===== src/rtl/bp_table_ctrl_if.sv =====
// Update-request handshake between the pipeline's M stage and the
// branch-predictor table controller.
interface bp_table_ctrl_if;
    logic        upd_valid;
    logic [31:0] upd_pc;
    logic        upd_taken;
    logic        upd_ready;

    modport master (output upd_valid, output upd_pc, output upd_taken, input upd_ready);
    modport slave  (input upd_valid, input upd_pc, input upd_taken, output upd_ready);
endinterface


===== src/rtl/bp_table_ctrl.sv =====
// Sole writer of the two-level branch predictor tables (BHT of per-branch
// histories, PHT of 2-bit counters): power-up/clear sweeps and queued RMW updates.
module bp_table_ctrl #(
    parameter int BHT_DEPTH = 10,
    parameter int PHT_DEPTH = 6
) (
    input  logic                 clk,
    input  logic                 rst,
    bp_table_ctrl_if.slave       upd,
    input  logic                 i_clr_req,
    output logic                 o_init_done,
    output logic [BHT_DEPTH-1:0] o_bht_addr,
    output logic                 o_bht_we,
    output logic [PHT_DEPTH-1:0] o_bht_wdata,
    input  logic [PHT_DEPTH-1:0] i_bht_rdata,
    output logic [PHT_DEPTH-1:0] o_pht_addr,
    output logic                 o_pht_we,
    output logic [1:0]           o_pht_wdata,
    input  logic [1:0]           i_pht_rdata
);

    typedef enum logic [1:0] {SWEEP, IDLE, PHT_RD, WRITE} state_t;

    state_t                 r_state, w_state_nxt;
    logic [BHT_DEPTH-1:0]   r_idx;
    logic                   r_init_done;
    logic                   r_clr_pend;
    logic [BHT_DEPTH-1:0]   r_bht_addr, w_bht_addr;
    logic [PHT_DEPTH-1:0]   r_pht_addr, w_pht_addr;

    // Only pc[BHT_DEPTH+1:2] ever indexes a table; the PHT bits are a subset.
    logic [BHT_DEPTH-1:0]   r_fifo_pc [2];
    logic                   r_fifo_taken [2];
    logic                   r_wr_ptr, r_rd_ptr;
    logic [1:0]             r_count;
    logic                   w_full, w_empty, w_push, w_pop, w_flush;
    logic                   w_unused_pc;

    logic [BHT_DEPTH-1:0]   r_pc;
    logic                   r_taken;
    logic [PHT_DEPTH-2:0]   r_hist;

    // Encoding 00 SNT, 01 WNT, 11 WT, 10 ST; saturates at both ends.
    function automatic logic [1:0] f_ctr_next(input logic [1:0] ctr, input logic taken);
        logic [1:0] nxt;
        case (ctr)
            2'b00:   nxt = taken ? 2'b01 : 2'b00;
            2'b01:   nxt = taken ? 2'b11 : 2'b00;
            2'b11:   nxt = taken ? 2'b10 : 2'b01;
            default: nxt = taken ? 2'b10 : 2'b11;
        endcase
        return nxt;
    endfunction

    assign w_full          = (r_count == 2'd2);
    assign w_empty         = (r_count == 2'd0);
    assign upd.upd_ready   = r_init_done & ~w_full & ~r_clr_pend;
    assign w_push          = upd.upd_valid & upd.upd_ready;
    assign w_unused_pc     = ^{upd.upd_pc[31:BHT_DEPTH+2], upd.upd_pc[1:0]};
    assign o_init_done     = r_init_done;
    assign o_bht_addr      = w_bht_addr;
    assign o_pht_addr      = w_pht_addr;

    always_comb begin
        // NOTE: every signal gets a default before the case so no path leaves one unassigned (no latches).
        w_state_nxt = r_state;
        w_pop       = 1'b0;
        w_flush     = 1'b0;
        w_bht_addr  = r_bht_addr;
        w_pht_addr  = r_pht_addr;
        o_bht_we    = 1'b0;
        o_bht_wdata = '0;
        o_pht_we    = 1'b0;
        o_pht_wdata = 2'b00;
        case (r_state)
            SWEEP: begin
                w_bht_addr = r_idx;
                o_bht_we   = 1'b1;
                if ((r_idx >> PHT_DEPTH) == '0) begin
                    w_pht_addr  = r_idx[PHT_DEPTH-1:0];
                    o_pht_we    = 1'b1;
                    o_pht_wdata = 2'b11;
                end
                if (r_idx == '1)
                    w_state_nxt = IDLE;
            end
            IDLE: begin
                if (r_clr_pend) begin
                    w_flush     = 1'b1;
                    w_state_nxt = SWEEP;
                end else if (!w_empty) begin
                    w_pop       = 1'b1;
                    w_bht_addr  = r_fifo_pc[r_rd_ptr];
                    w_state_nxt = PHT_RD;
                end
            end
            PHT_RD: begin
                w_pht_addr  = i_bht_rdata ^ r_pc[PHT_DEPTH-1:0];
                w_state_nxt = WRITE;
            end
            WRITE: begin
                o_bht_we    = 1'b1;
                o_bht_wdata = {r_hist, r_taken};
                o_pht_we    = 1'b1;
                o_pht_wdata = f_ctr_next(i_pht_rdata, r_taken);
                w_state_nxt = IDLE;
            end
            default: w_state_nxt = SWEEP;
        endcase
        // The RAMs must not see a write on the edge that resets this block.
        if (rst) begin
            o_bht_we = 1'b0;
            o_pht_we = 1'b0;
        end
    end

    // NOTE: sequential state uses non-blocking assignments so every register samples pre-edge values.
    always_ff @(posedge clk) begin
        if (rst) begin
            r_state     <= SWEEP;
            r_idx       <= '0;
            r_init_done <= 1'b0;
            r_clr_pend  <= 1'b0;
            r_count     <= 2'd0;
            r_wr_ptr    <= 1'b0;
            r_rd_ptr    <= 1'b0;
            r_bht_addr  <= '0;
            r_pht_addr  <= '0;
        end else begin
            r_state    <= w_state_nxt;
            r_bht_addr <= w_bht_addr;
            r_pht_addr <= w_pht_addr;
            r_clr_pend <= i_clr_req | (r_clr_pend & ~w_flush);
            if (r_state == SWEEP) begin
                r_idx <= r_idx + 1'b1;
                if (r_idx == '1)
                    r_init_done <= 1'b1;
            end
            if (w_flush) begin
                r_count     <= 2'd0;
                r_wr_ptr    <= 1'b0;
                r_rd_ptr    <= 1'b0;
                r_idx       <= '0;
                r_init_done <= 1'b0;
            end else begin
                if (w_push) r_wr_ptr <= ~r_wr_ptr;
                if (w_pop)  r_rd_ptr <= ~r_rd_ptr;
                case ({w_push, w_pop})
                    2'b10:   r_count <= r_count + 2'd1;
                    2'b01:   r_count <= r_count - 2'd1;
                    default: ;
                endcase
            end
        end
    end

    // NOTE: FIFO storage and working registers carry no reset; r_count and r_state decide when they are meaningful.
    always_ff @(posedge clk) begin
        if (w_push) begin
            r_fifo_pc[r_wr_ptr]    <= upd.upd_pc[BHT_DEPTH+1:2];
            r_fifo_taken[r_wr_ptr] <= upd.upd_taken;
        end
        if (w_pop) begin
            r_pc    <= r_fifo_pc[r_rd_ptr];
            r_taken <= r_fifo_taken[r_rd_ptr];
        end
        if (r_state == PHT_RD)
            r_hist <= i_bht_rdata[PHT_DEPTH-2:0];
    end

endmodule


===== src/flat_wrapper.sv =====
// flat-port wrapper written by rule: the top's interface ports become plain ports
module bp_table_ctrl_flat 
#(
    parameter int BHT_DEPTH = 10,
    parameter int PHT_DEPTH = 6
)
  (clk, rst, i_clr_req, o_init_done, o_bht_addr, o_bht_we, o_bht_wdata, i_bht_rdata, o_pht_addr, o_pht_we, o_pht_wdata, i_pht_rdata, upd_upd_valid, upd_upd_pc, upd_upd_taken, upd_upd_ready);
  bp_table_ctrl_if upd_i ();
  input  logic clk;
  input  logic rst;
  input  logic i_clr_req;
  output logic o_init_done;
  output logic [BHT_DEPTH-1:0] o_bht_addr;
  output logic o_bht_we;
  output logic [PHT_DEPTH-1:0] o_bht_wdata;
  input  logic [PHT_DEPTH-1:0] i_bht_rdata;
  output logic [PHT_DEPTH-1:0] o_pht_addr;
  output logic o_pht_we;
  output logic [1:0] o_pht_wdata;
  input  logic [1:0] i_pht_rdata;
  input wire logic [$bits(upd_i.upd_valid)-1:0] upd_upd_valid;
  input wire logic [$bits(upd_i.upd_pc)-1:0] upd_upd_pc;
  input wire logic [$bits(upd_i.upd_taken)-1:0] upd_upd_taken;
  output wire logic [$bits(upd_i.upd_ready)-1:0] upd_upd_ready;
  assign upd_i.upd_valid = upd_upd_valid;
  assign upd_i.upd_pc = upd_upd_pc;
  assign upd_i.upd_taken = upd_upd_taken;
  assign upd_upd_ready = upd_i.upd_ready;
  bp_table_ctrl #(.BHT_DEPTH(BHT_DEPTH), .PHT_DEPTH(PHT_DEPTH)) u_core (.clk(clk), .rst(rst), .upd(upd_i), .i_clr_req(i_clr_req), .o_init_done(o_init_done), .o_bht_addr(o_bht_addr), .o_bht_we(o_bht_we), .o_bht_wdata(o_bht_wdata), .i_bht_rdata(i_bht_rdata), .o_pht_addr(o_pht_addr), .o_pht_we(o_pht_we), .o_pht_wdata(o_pht_wdata), .i_pht_rdata(i_pht_rdata));
endmodule

===== config.mk =====
export PLATFORM = asap7
export DESIGN_NAME = bp_table_ctrl_flat
export DESIGN_NICKNAME = d
export VERILOG_FILES = /design/src/rtl/bp_table_ctrl_if.sv /design/src/rtl/bp_table_ctrl.sv /design/src/flat_wrapper.sv
export SDC_FILE = /design/constraint.sdc
export NUM_CORES = 1
export LEC_CHECK = 0
export ABC_AREA = 1
export BUFFER_PORTS_ARGS = -buffer_cell BUFx2_ASAP7_75t_R
export CAP_MARGIN = 20
export CORE_UTILIZATION = 56
export CORNER = BC
export DETAILED_ROUTE_END_ITERATION = 10
export GPL_TIMING_DRIVEN = 0
export PLACE_DENSITY = 0.92
export SYNTH_ARGS = -nofsm -noshare
export SYNTH_HDL_FRONTEND = slang
export SYNTH_SLANG_ARGS = --single-unit

===== constraint.sdc =====
# times in ps, capacitances in fF
create_clock -name clk -period 570 [get_ports clk]
set_clock_uncertainty 15 [all_clocks]
set_input_delay 57 -clock clk [delete_from_list [all_inputs] [get_ports clk]]
set_output_delay 57 -clock clk [all_outputs]
set_load 2 [all_outputs]

# [Word level (Yosys, flattened, before mapping)]
# Memories as Yosys holds them, arrays and structs flattened. A register that Yosys moved wholly into a read port is not among the register bits.
# Index checks and enable logic that the tools add are counted.
[op_classes] addsub=3 n_mul=0 div=0 order_cmp=0 n_eq_ne=11 shift=0 mux=32 n_bitwise=11 reduce_logical=9
[ops] cell="10-bit 2-to-1 mux" n=2
[ops] cell="10-bit case mux with 2 select lines" n=1
[ops] cell="1-bit 2-to-1 mux" n=15
[ops] cell="2-bit 2-to-1 mux" n=6
[ops] cell="6-bit 2-to-1 mux" n=2
[ops] cell="6-bit case mux with 2 select lines" n=1
[ops] cell="10-bit by 1-bit adder with 10-bit output, second input constant" n=1
[ops] cell="10-bit == test, second input constant" n=1
[ops] cell="2-bit == test, second input constant" n=5
[ops] cell="10-bit zero test" n=1
[ops] cell="2-bit case mux with 2 select lines" n=2
[ops] cell="2-bit case mux with 4 select lines" n=1
[ops] cell="2-bit by 1-bit == test with 1-bit output, second input constant" n=3
[ops] cell="2-bit zero test" n=3
[ops] cell="2-bit case mux with 3 select lines" n=1
[ops] cell="6-bit XOR" n=1
[ops] cell="1-bit inverter" n=5
[ops] cell="1-bit AND" n=4
[ops] cell="2-bit AND reduction" n=2
[ops] cell="2-bit OR reduction" n=2
[ops] cell="3-bit by 2-bit != test with 1-bit output, second input constant" n=1
[ops] cell="2-bit by 1-bit adder with 2-bit output, second input constant" n=1
[ops] cell="2-bit by 1-bit != test with 1-bit output, second input constant" n=1
[ops] cell="1-bit case mux with 2 select lines" n=1
[ops] cell="other kinds (3)" n=3
[totals] regBits=45 latchBits=0 ram_bits=22 rom_bits=0 in_bits=45 output_inout_bits=28 wordCells=79 mem_count=2
[memory_table] name="u_core.r_fifo_pc" words=2 word_bits=10 rd=1 rd_clocked_by_memory_dff=1 wr=1 line_no="bp_table_ctrl.sv:32" source="logic [BHT_DEPTH-1:0] r_fifo_pc [2];"
[memory_table] name="u_core.r_fifo_taken" words=2 word_bits=1 rd=1 rd_clocked_by_memory_dff=1 wr=1 line_no="bp_table_ctrl.sv:33" source="logic r_fifo_taken [2];"

# [Depth between registers and ports, before layout]
# Gate-level depths: netlist of run 1.
[logic_depth] ltp_word=7 ltp_mapped=8

# [Least setup slack after synthesis of run 1]
# OpenSTA, ideal clock, no wires.
[synth_path] path_kind="register to output" from="register u_core.r_state[0]" to="output o_bht_addr[8]" arrival_time_ps=158.9 t_required_ps=498.0 setup_slack_ps=339.1 path_stages_with_launch=7 path_buffers=1 path_cell_list="DFFHQNx1 -> INVx5 -> NAND2x2 -> BUFx3 -> AO21x1 -> AO21x1 -> NAND2x1"
[synth_via] elab_chain_len=2 elab_cells_between_ends=3 cone_classes="eq/ne (1); mux (1); reduce/logical (1)"
[synth_lines] item="start: declaration" line_no="bp_table_ctrl.sv:24" source="state_t r_state, w_state_nxt;"
[synth_lines] item="start signal: assignment" line_no="bp_table_ctrl.sv:130" source="r_state <= w_state_nxt;"
[synth_lines] item="2-bit by 1-bit == test with 1-bit output or 2-bit zero test (tied branches)" line_no="bp_table_ctrl.sv:75" source="case (r_state)"
[synth_lines] item="10-bit case mux with 2 select lines (*)" line_no="bp_table_ctrl.sv:75"
[synth_lines] item="end: declaration" line_no="flat_wrapper.sv:13" source="output logic [BHT_DEPTH-1:0] o_bht_addr;"
# Every way passes the cells marked *; elsewhere a longest branch is shown, timed or not.

# [Worst setup path after layout of run 1]
[layout_path] from="register u_core.r_state[0]" to="output o_bht_addr[3]"
# Same word-level chain as after synthesis.

==> run summary, run 1 <==
=================================================================================
Result of the run .................................................. finished, final reports clean
Post-CTS Resized ...................................................            0
Average cell area after synthesis ..................................   0.1295 um2
Headroom to the max-slew limit .....................................       77.69%
Final-layout fill cell count .......................................          437
Area contributors post-synth ....................................... DFFHQNx1, AO21x1, NOR2x1, NAND2x1, AOI21x1
Clk slew on worst S/H paths ........................................        27 ps
Unrepaired setup endpoints after global routing ....................        false
Critical path's top delay family ................................... buffers and inverters
I/O pin count ......................................................           73
GRT Overall Usage ..................................................       9.082%
Sequential-to-total area share from yosys stat .....................       38.26%
Aggregate routed wire length .......................................       977 um
Share of Yosys cell area claimed by the top area cell type .........       38.26%
Violation count after the first detailed-route iteration ...........           75
Maximum fanout count along the critical path .......................           10
Std-Cell Core Area .................................................    90.83 um2
Largest area contributor in the synthesized netlist ................     DFFHQNx1
Count of buffers added by post-CTS timing repair for setup .........            0
Min Tclk post-route ................................................     313.6 ps
Ratio of final minimum period to clock period ......................       55.02%
Maximum number of pins on one net before global-route repair .......           12
Worst endpoint required time .......................................       498 ps
Total number of vias ...............................................         3636
Critical path buffer and inverter count ............................            3
Most instantiated cells after synthesis ............................ DFFHQNx1, AO21x1, NOR2x1
Global-route wire length before repair .............................     1.606 mm
Min-delay worst type ............................................... primary input to flip-flop
Switching Share ....................................................       23.44%
# H-tree levels ....................................................            3
Full die area ......................................................    136.7 um2
Logic gate share of total power ....................................         7.0%
Global placer's final weighted congestion ..........................       0.5614
Netlist Area Pre-Place .............................................    52.59 um2
Routed length per placed instance ..................................     1.806 um
Max-cap check violation count ......................................            0
Area of the multi-input gates ......................................    28.80 um2
Cell-by-cell listing of the critical path .......................... INVx5 > NAND2x2 > BUFx3 > AO21x1 > AO21x1 > NAND2x1 > BUFx2
Routed M2 length ...................................................       366 um
Number of rows created at floorplan ................................           35
Max Fclk ...........................................................    3.189 GHz
I/O Buffers ........................................................           49
Worst ir drop on vdd ...............................................   0.001526 V
Internal Pwr Total .................................................     267.0 uW
Top-count cell post-synth ..........................................     DFFHQNx1
Register area ......................................................    20.12 um2
Clk Latency, worst-skew pair .......................................        47 ps
Largest incremental delay on the critical path .....................        58 ps
Antenna-violating nets left ........................................            0
Actual slew at the worst max-slew pin ..............................     71.38 ps
CTS sink count .....................................................           69
Area growth syn-to-layout ..........................................       14.06%
Largest buffer count on any clock path .............................            2
Share of post-route cells with drive strength above 1 ..............       35.46%
TritonCTS clock tree ...............................................        built
FF+latch count, synth ..............................................           69
Placed wire-length estimate ........................................     769.5 um
Start-to-end type of the worst setup path .......................... flip-flop to output pin
Mapped Cells .......................................................          406
Fin nets ...........................................................          511
Final Max Tran Viols ...............................................            0
M4 wirelength from detailed routing ................................        77 um
Total of endpoints with negative setup slack in the final report ...            0
Utilization of the core after routing ..............................       66.04%
Total grt overflow .................................................            0
Total negative slack for setup checks ..............................         0 ps
Clock root buffer ..................................................        BUFx2
Width of the die ...................................................     11.69 um
Net count after synthesis ..........................................          451
Sequential power share .............................................        53.9%
Top FF cell, synth .................................................     DFFHQNx1
Leakage power ......................................................   0.04086 uW
Most frequent CP cell ..............................................       AO21x1
Async set or reset register ratio after synthesis ..................           0%
Yosys warns ........................................................            1
Avg Vias per Cell ..................................................        6.721
Number of optimization iterations in the first detailed-route pass .            3
M3 Routed Length ...................................................       493 um
P per Cell Area ....................................................  5816 nW/um2
DRC violation count after routing ..................................            0
Netlist cell types .................................................           31
Diode insertion count for antenna repair ...........................            0
Net Switching ......................................................     81.77 uW
Highest-delay cell along the critical path .........................     DFFHQNx1
# hold bufs at CTS .................................................            0
Clock network power share ..........................................        39.0%
Kind of capture point of the worst setup path ......................   output pin
Final number of hold-violating endpoints ...........................            0
Die height .........................................................     11.69 um
Arrival time worst endpoint ........................................       242 ps
Number of global-route vias before repair ..........................         3570
Critical Path Start Type ...........................................    flip-flop
Top routing layer in use ...........................................           M5
Number of buffers added by the clock tree synthesis step ...........            9
Effective utilization at floorplan .................................       57.90%
=================================================================================
[power by group through the flow]
stage               Clock, uW  Sequential (uW)  Combinational [uW]
finish                    136              188                24.6
global route              143              188                25.5
global placement            0              196                24.1
CTS                       137              188                24.5
floorplan                   0              195                16.6
detailed placement          0              196                24.4
[per-layer routing]
metal | global-route usage (%) | vias up
M1 | - | 1464
M7 | 0 | -
M6 | 0 | 0
M3 | 18.92 | 177
M4 | 2.175 | 48
M5 | 3.135 | 0
M2 | 19.92 | 1947
[worst reg2reg max path, stage by stage, from the launching register on]
cell and delay, ps:
DFFHQNx1 59, INVx5 18, NAND2x2 27, OA21x2 29
BUFx3 25, OAI21x1 17, AOI21x1 11
[registers in the layout (all words and copies together) (netlist names), named ones only]
register	flops
u_core.r_clr_pend	1
u_core.r_count	2
u_core.r_fifo_taken	2
u_core.r_taken	1
u_core.r_pht_addr	6
u_core.r_hist	5
u_core.r_rd_ptr	1
u_core.o_init_done	1
u_core.r_state	2
u_core.r_wr_ptr	1
u_core.r_fifo_pc	20
u_core.r_pc	6
u_core.r_bht_addr	10
u_core.r_idx	10
[metrics by stage]
step | area (um2) | setup slack (ps) | power [uW] | hold WS (ps) | instances
floorplan | 52.59 | 339.1 | 211.9 | 24.48 | 406
global placement | 58.20 | 314.6 | 219.7 | 25.93 | 525
detailed placement | 58.20 | 312.8 | 220.1 | 28.19 | 525
CTS | 59.98 | 259.0 | 349.2 | 7.181 | 541
global route | 59.98 | 245.9 | 357.2 | 4.099 | 541
finish | 59.98 | 256.4 | 348.8 | 8.093 | 541
[cell families (layout without fill, tap and decap cells)]
kind of cell / Yosys count / after routing / share of synthesized area [%]
xor gates and xnor gates: 9 / 9 / 2.745
buffers and inverters: 57 / 122 / 6.986
AOI/OAI and AO/OA: 149 / 149 / 29.97
and+or+nand+nor: 122 / 122 / 22.04
DFF: 69 / 69 / 38.26
[final cells by class]
cell class | instances | area share [%]
plain buffers | 17 | 2.917
clock buffers | 15 | 2.844
clock inverters | 1 | 0.1215
inverters | 40 | 3.209
multi-input cells | 280 | 48.01
flip-flops and latches | 69 | 33.54
well taps | 70 | 3.403
repair buffers | 49 | 5.955
[worst paths after layout]
| kind | from | endpoint | slack [ps] | cells after the start |
|---|---|---|---|---|
| setup / recovery | u_core.r_state[0]$_SDFFE_PP0P_ | o_bht_addr[3] | 256 | 7 |
| hold reg to reg | u_core.r_idx[8]$_SDFFE_PP0P_ | u_core.r_idx[8]$_SDFFE_PP0P_ | 29 | 1 |
| hold / removal | i_bht_rdata[3] | u_core.r_hist[3]$_DFFE_PP_ | 8 | 2 |
| setup reg to reg | u_core.r_state[0]$_SDFFE_PP0P_ | u_core.r_idx[8]$_SDFFE_PP0P_ | 359 | 6 |
[layout by cell type, fill, tap and decap left out, drive strengths merged, types with 3 or more instances in the layout]
master   n
BUF     81
DFFHQN  69
AO21    66
NOR2    50
INV     41
NAND2   36
OA21    23
AOI21   22
OAI21   21
AND2    19
XNOR2    8
OA22     8
AND3     7
AOI22    6
OR2      4
NOR3     3
No activity file was read; power rests on OpenSTA's default activity.
==> run 2, diff against run 1 <==
==> constraint.sdc (replaced) <==
# times in ps, capacitances in fF
create_clock -name clk -period 290 [get_ports clk]
set_clock_uncertainty 15 [all_clocks]
set_input_delay 29 -clock clk [delete_from_list [all_inputs] [get_ports clk]]
set_output_delay 29 -clock clk [all_outputs]
set_load 2 [all_outputs]
==> run 2 against run 1 <==
  * Power increased by 100%
  * Combinational power increased by 140%
  * Die area unchanged
  * Critical path depth unchanged
  * Utilization increased by 3.1 points
  * Design area increased by 4.7%
  * Critical path type unchanged
==> run summary, run 2 (synthesis results as in run 1) <==
=================================================================================
Maximum number of pins on one net before global-route repair .......           12
Global-route wire length before repair .............................     1.695 mm
CTS sink count .....................................................           69
I/O Buffers ........................................................           49
Commonest non-fill, non-tap cell in the layout .....................        BUFx2
Placed wire-length estimate ........................................     769.5 um
Biggest registers after layout ..................................... u_core.r_fifo_pc: 20 flops, u_core.r_bht_addr: 10 flops, u_core.r_idx: 10 flops
Worst reg2reg startpoint ........................................... u_core.r_state[0]$_SDFFE_PP0P_
TritonCTS clock tree ...............................................        built
P per Cell Area .................................................... 11110 nW/um2
Worst hold path endpoint ........................................... u_core.r_pht_addr[5]$_SDFF_PP0_
Number of optimization iterations in the first detailed-route pass .            3
Clock root buffer ..................................................        BUFx2
Ratio of final minimum period to clock period ......................       96.43%
Effective utilization at floorplan .................................       57.90%
Final Max Tran Viols ...............................................            0
Diode insertion count for antenna repair ...........................            0
Global placer's final weighted congestion ..........................       0.5614
Total of endpoints with negative setup slack in the final report ...            0
Number of rows created at floorplan ................................           35
Final number of hold-violating endpoints ...........................            0
Max-cap check violation count ......................................            0
Largest incremental delay on the critical path .....................        56 ps
Area of all placed cells without fillers ...........................    62.80 um2
Std-Cell Core Area .................................................    90.83 um2
Most frequent CP cell ..............................................       AO21x1
Number of cells on the worst hold path .............................            4
Total number of vias ...............................................         3783
Endpoint of the worst-slack reg-to-reg timing path ................. u_core.r_idx[8]$_SDFFE_PP0P_
Clk Latency, worst-skew pair .......................................        47 ps
Number of global-route vias before repair ..........................         3757
Violation count after the first detailed-route iteration ...........           61
Routed length per placed instance ..................................     1.791 um
Setup slack of the worst register-to-register path .................        88 ps
Unrepaired setup endpoints after global routing ....................        false
Arrival time worst endpoint ........................................       236 ps
Min-delay worst type ............................................... primary input to flip-flop
Actual slew at the worst max-slew pin ..............................     68.66 ps
Top library cells by usage in the layout, fill and taps aside ...... BUFx2, DFFHQNx1, AO21x1, NOR2x1
Avg Vias per Cell ..................................................        6.534
Total negative slack for setup checks ..............................         0 ps
Worst ir drop on vdd ...............................................   0.002994 V
Number of buffers added by the clock tree synthesis step ...........            9
Highest-delay cell along the critical path .........................     DFFHQNx2
Full die area ......................................................    136.7 um2
Register ranked first by flip-flop count ........................... u_core.r_fifo_pc
Clk slew on worst S/H paths ........................................        28 ps
Worst endpoint required time .......................................       246 ps
Cell-by-cell listing of the critical path .......................... INVx5 > NAND2x2 > BUFx3 > AO21x1 > AO21x1 > NAND2x1 > BUFx2
Depth of the worst register-to-register path .......................            6
I/O pin count ......................................................           73
Start-to-end type of the worst setup path .......................... flip-flop to output pin
Die height .........................................................     11.69 um
Critical Path Start Type ...........................................    flip-flop
Leakage power ......................................................   0.04278 uW
Beginning of the worst hold path ................................... i_bht_rdata[5]
Kind of capture point of the worst setup path ......................   output pin
Headroom to the max-slew limit .....................................       78.54%
GRT Overall Usage ..................................................       9.604%
Min Tclk post-route ................................................     279.6 ps
Maximum fanout count along the critical path .......................           10
Largest register FFs ...............................................           20
Total grt overflow .................................................            0
# H-tree levels ....................................................            3
DRC violation count after routing ..................................            0
Antenna-violating nets left ........................................            0
Max Fclk ...........................................................    3.576 GHz
Fin nets ...........................................................          549
Placed inst area ...................................................    58.20 um2
Width of the die ...................................................     11.69 um
Largest buffer count on any clock path .............................            2
Aggregate routed wire length .......................................     1.037 mm
Share of post-route cells with drive strength above 1 ..............       40.47%
Result of the run .................................................. finished, final reports clean
Area growth syn-to-layout ..........................................       19.41%
Final-layout fill cell count .......................................          408
=================================================================================
run 2: cell type report:
| type | instances | area, um2 | area share (%) |
|---|---|---|---|
| multi-input cells | 280 | 28.80 | 45.86 |
| flip-flops and latches | 69 | 20.14 | 32.06 |
| repair buffers | 87 | 6.371 | 10.15 |
| well taps | 70 | 2.041 | 3.251 |
| inverters | 40 | 1.925 | 3.065 |
| plain buffers | 17 | 1.750 | 2.786 |
| clock buffers | 15 | 1.706 | 2.717 |
| clock inverters | 1 | 0.07290 | 0.1161 |
run 2: worst max-delay path by stage:
stage                               end                            from  slack (ps)  cells past startpoint
after detailed placement  o_bht_addr[6]  u_core.r_state[0]$_SDFFE_PP0P_          61                      7
after global placement    o_bht_addr[6]  u_core.r_state[0]$_SDFFE_PP0P_          63                      7
final                     o_bht_addr[3]  u_core.r_state[0]$_SDFFE_PP0P_          10                      7
after CTS                 o_bht_addr[3]  u_core.r_state[0]$_SDFFE_PP0P_           7                      7
after global routing      o_bht_addr[6]  u_core.r_state[0]$_SDFFE_PP0P_           2                      7
after floorplan           o_bht_addr[8]  u_core.r_state[0]$_SDFFE_PP0P_          87                      6
run 2: metal layers:
layer	share of wire (%)	global-route usage, %	vias up	wire (um)
M7	0	0	-	0
M3	52	20.79	196	537
M1	-	-	1540	-
M5	3.9	3.013	0	40
M2	36	20.54	2002	373
M6	0	0	0	0
M4	8.3	2.146	45	86
run 2: power by group:
group | internal, uW | switching [uW] | total (uW)
combinational | 30.9 | 28.4 | 59.4
sequential | 365 | 5.21 | 370
clock | 137 | 131 | 268
total | 533 | 165 | 698
run 2: what timing repair did:
| action | CTS | global route |
|---|---|---|
| setup buffers | 0 | 2 |
| setup endpoints to repair | 0 | 6 |
| endpoints found under the hold margin | 36 | 1 |
| hold buffers | 35 | 1 |
| resized for setup | 0 | 1 |
run 2: metrics by stage:
| step | cells | utilization, % | hold WS (ps) | total power, uW | setup slack [ps] |
|---|---|---|---|---|---|
| 5_1_grt | 579 | 69.13 | 1.264 | 712.0 | 2.005 |
| 2_1_floorplan | 406 | - | 17.58 | 416.5 | 87.09 |
| 4_1_cts | 576 | 68.84 | 1.559 | 696.7 | 6.973 |
| 3_5_place_dp | 525 | 64.08 | 28.19 | 432.5 | 60.78 |
| 3_3_place_gp | 525 | 64.08 | 25.93 | 431.7 | 62.63 |
| 6_report | 579 | 69.13 | 3.138 | 697.6 | 10.35 |
run 2: worst max-delay path, delay by kind of cell, from the launching register on:
kind	cells	cell delay, ps
AOI/OAI and AO/OA	2	39
and+or+nand+nor	2	30
DFF	1	56
buffers and inverters	3	58
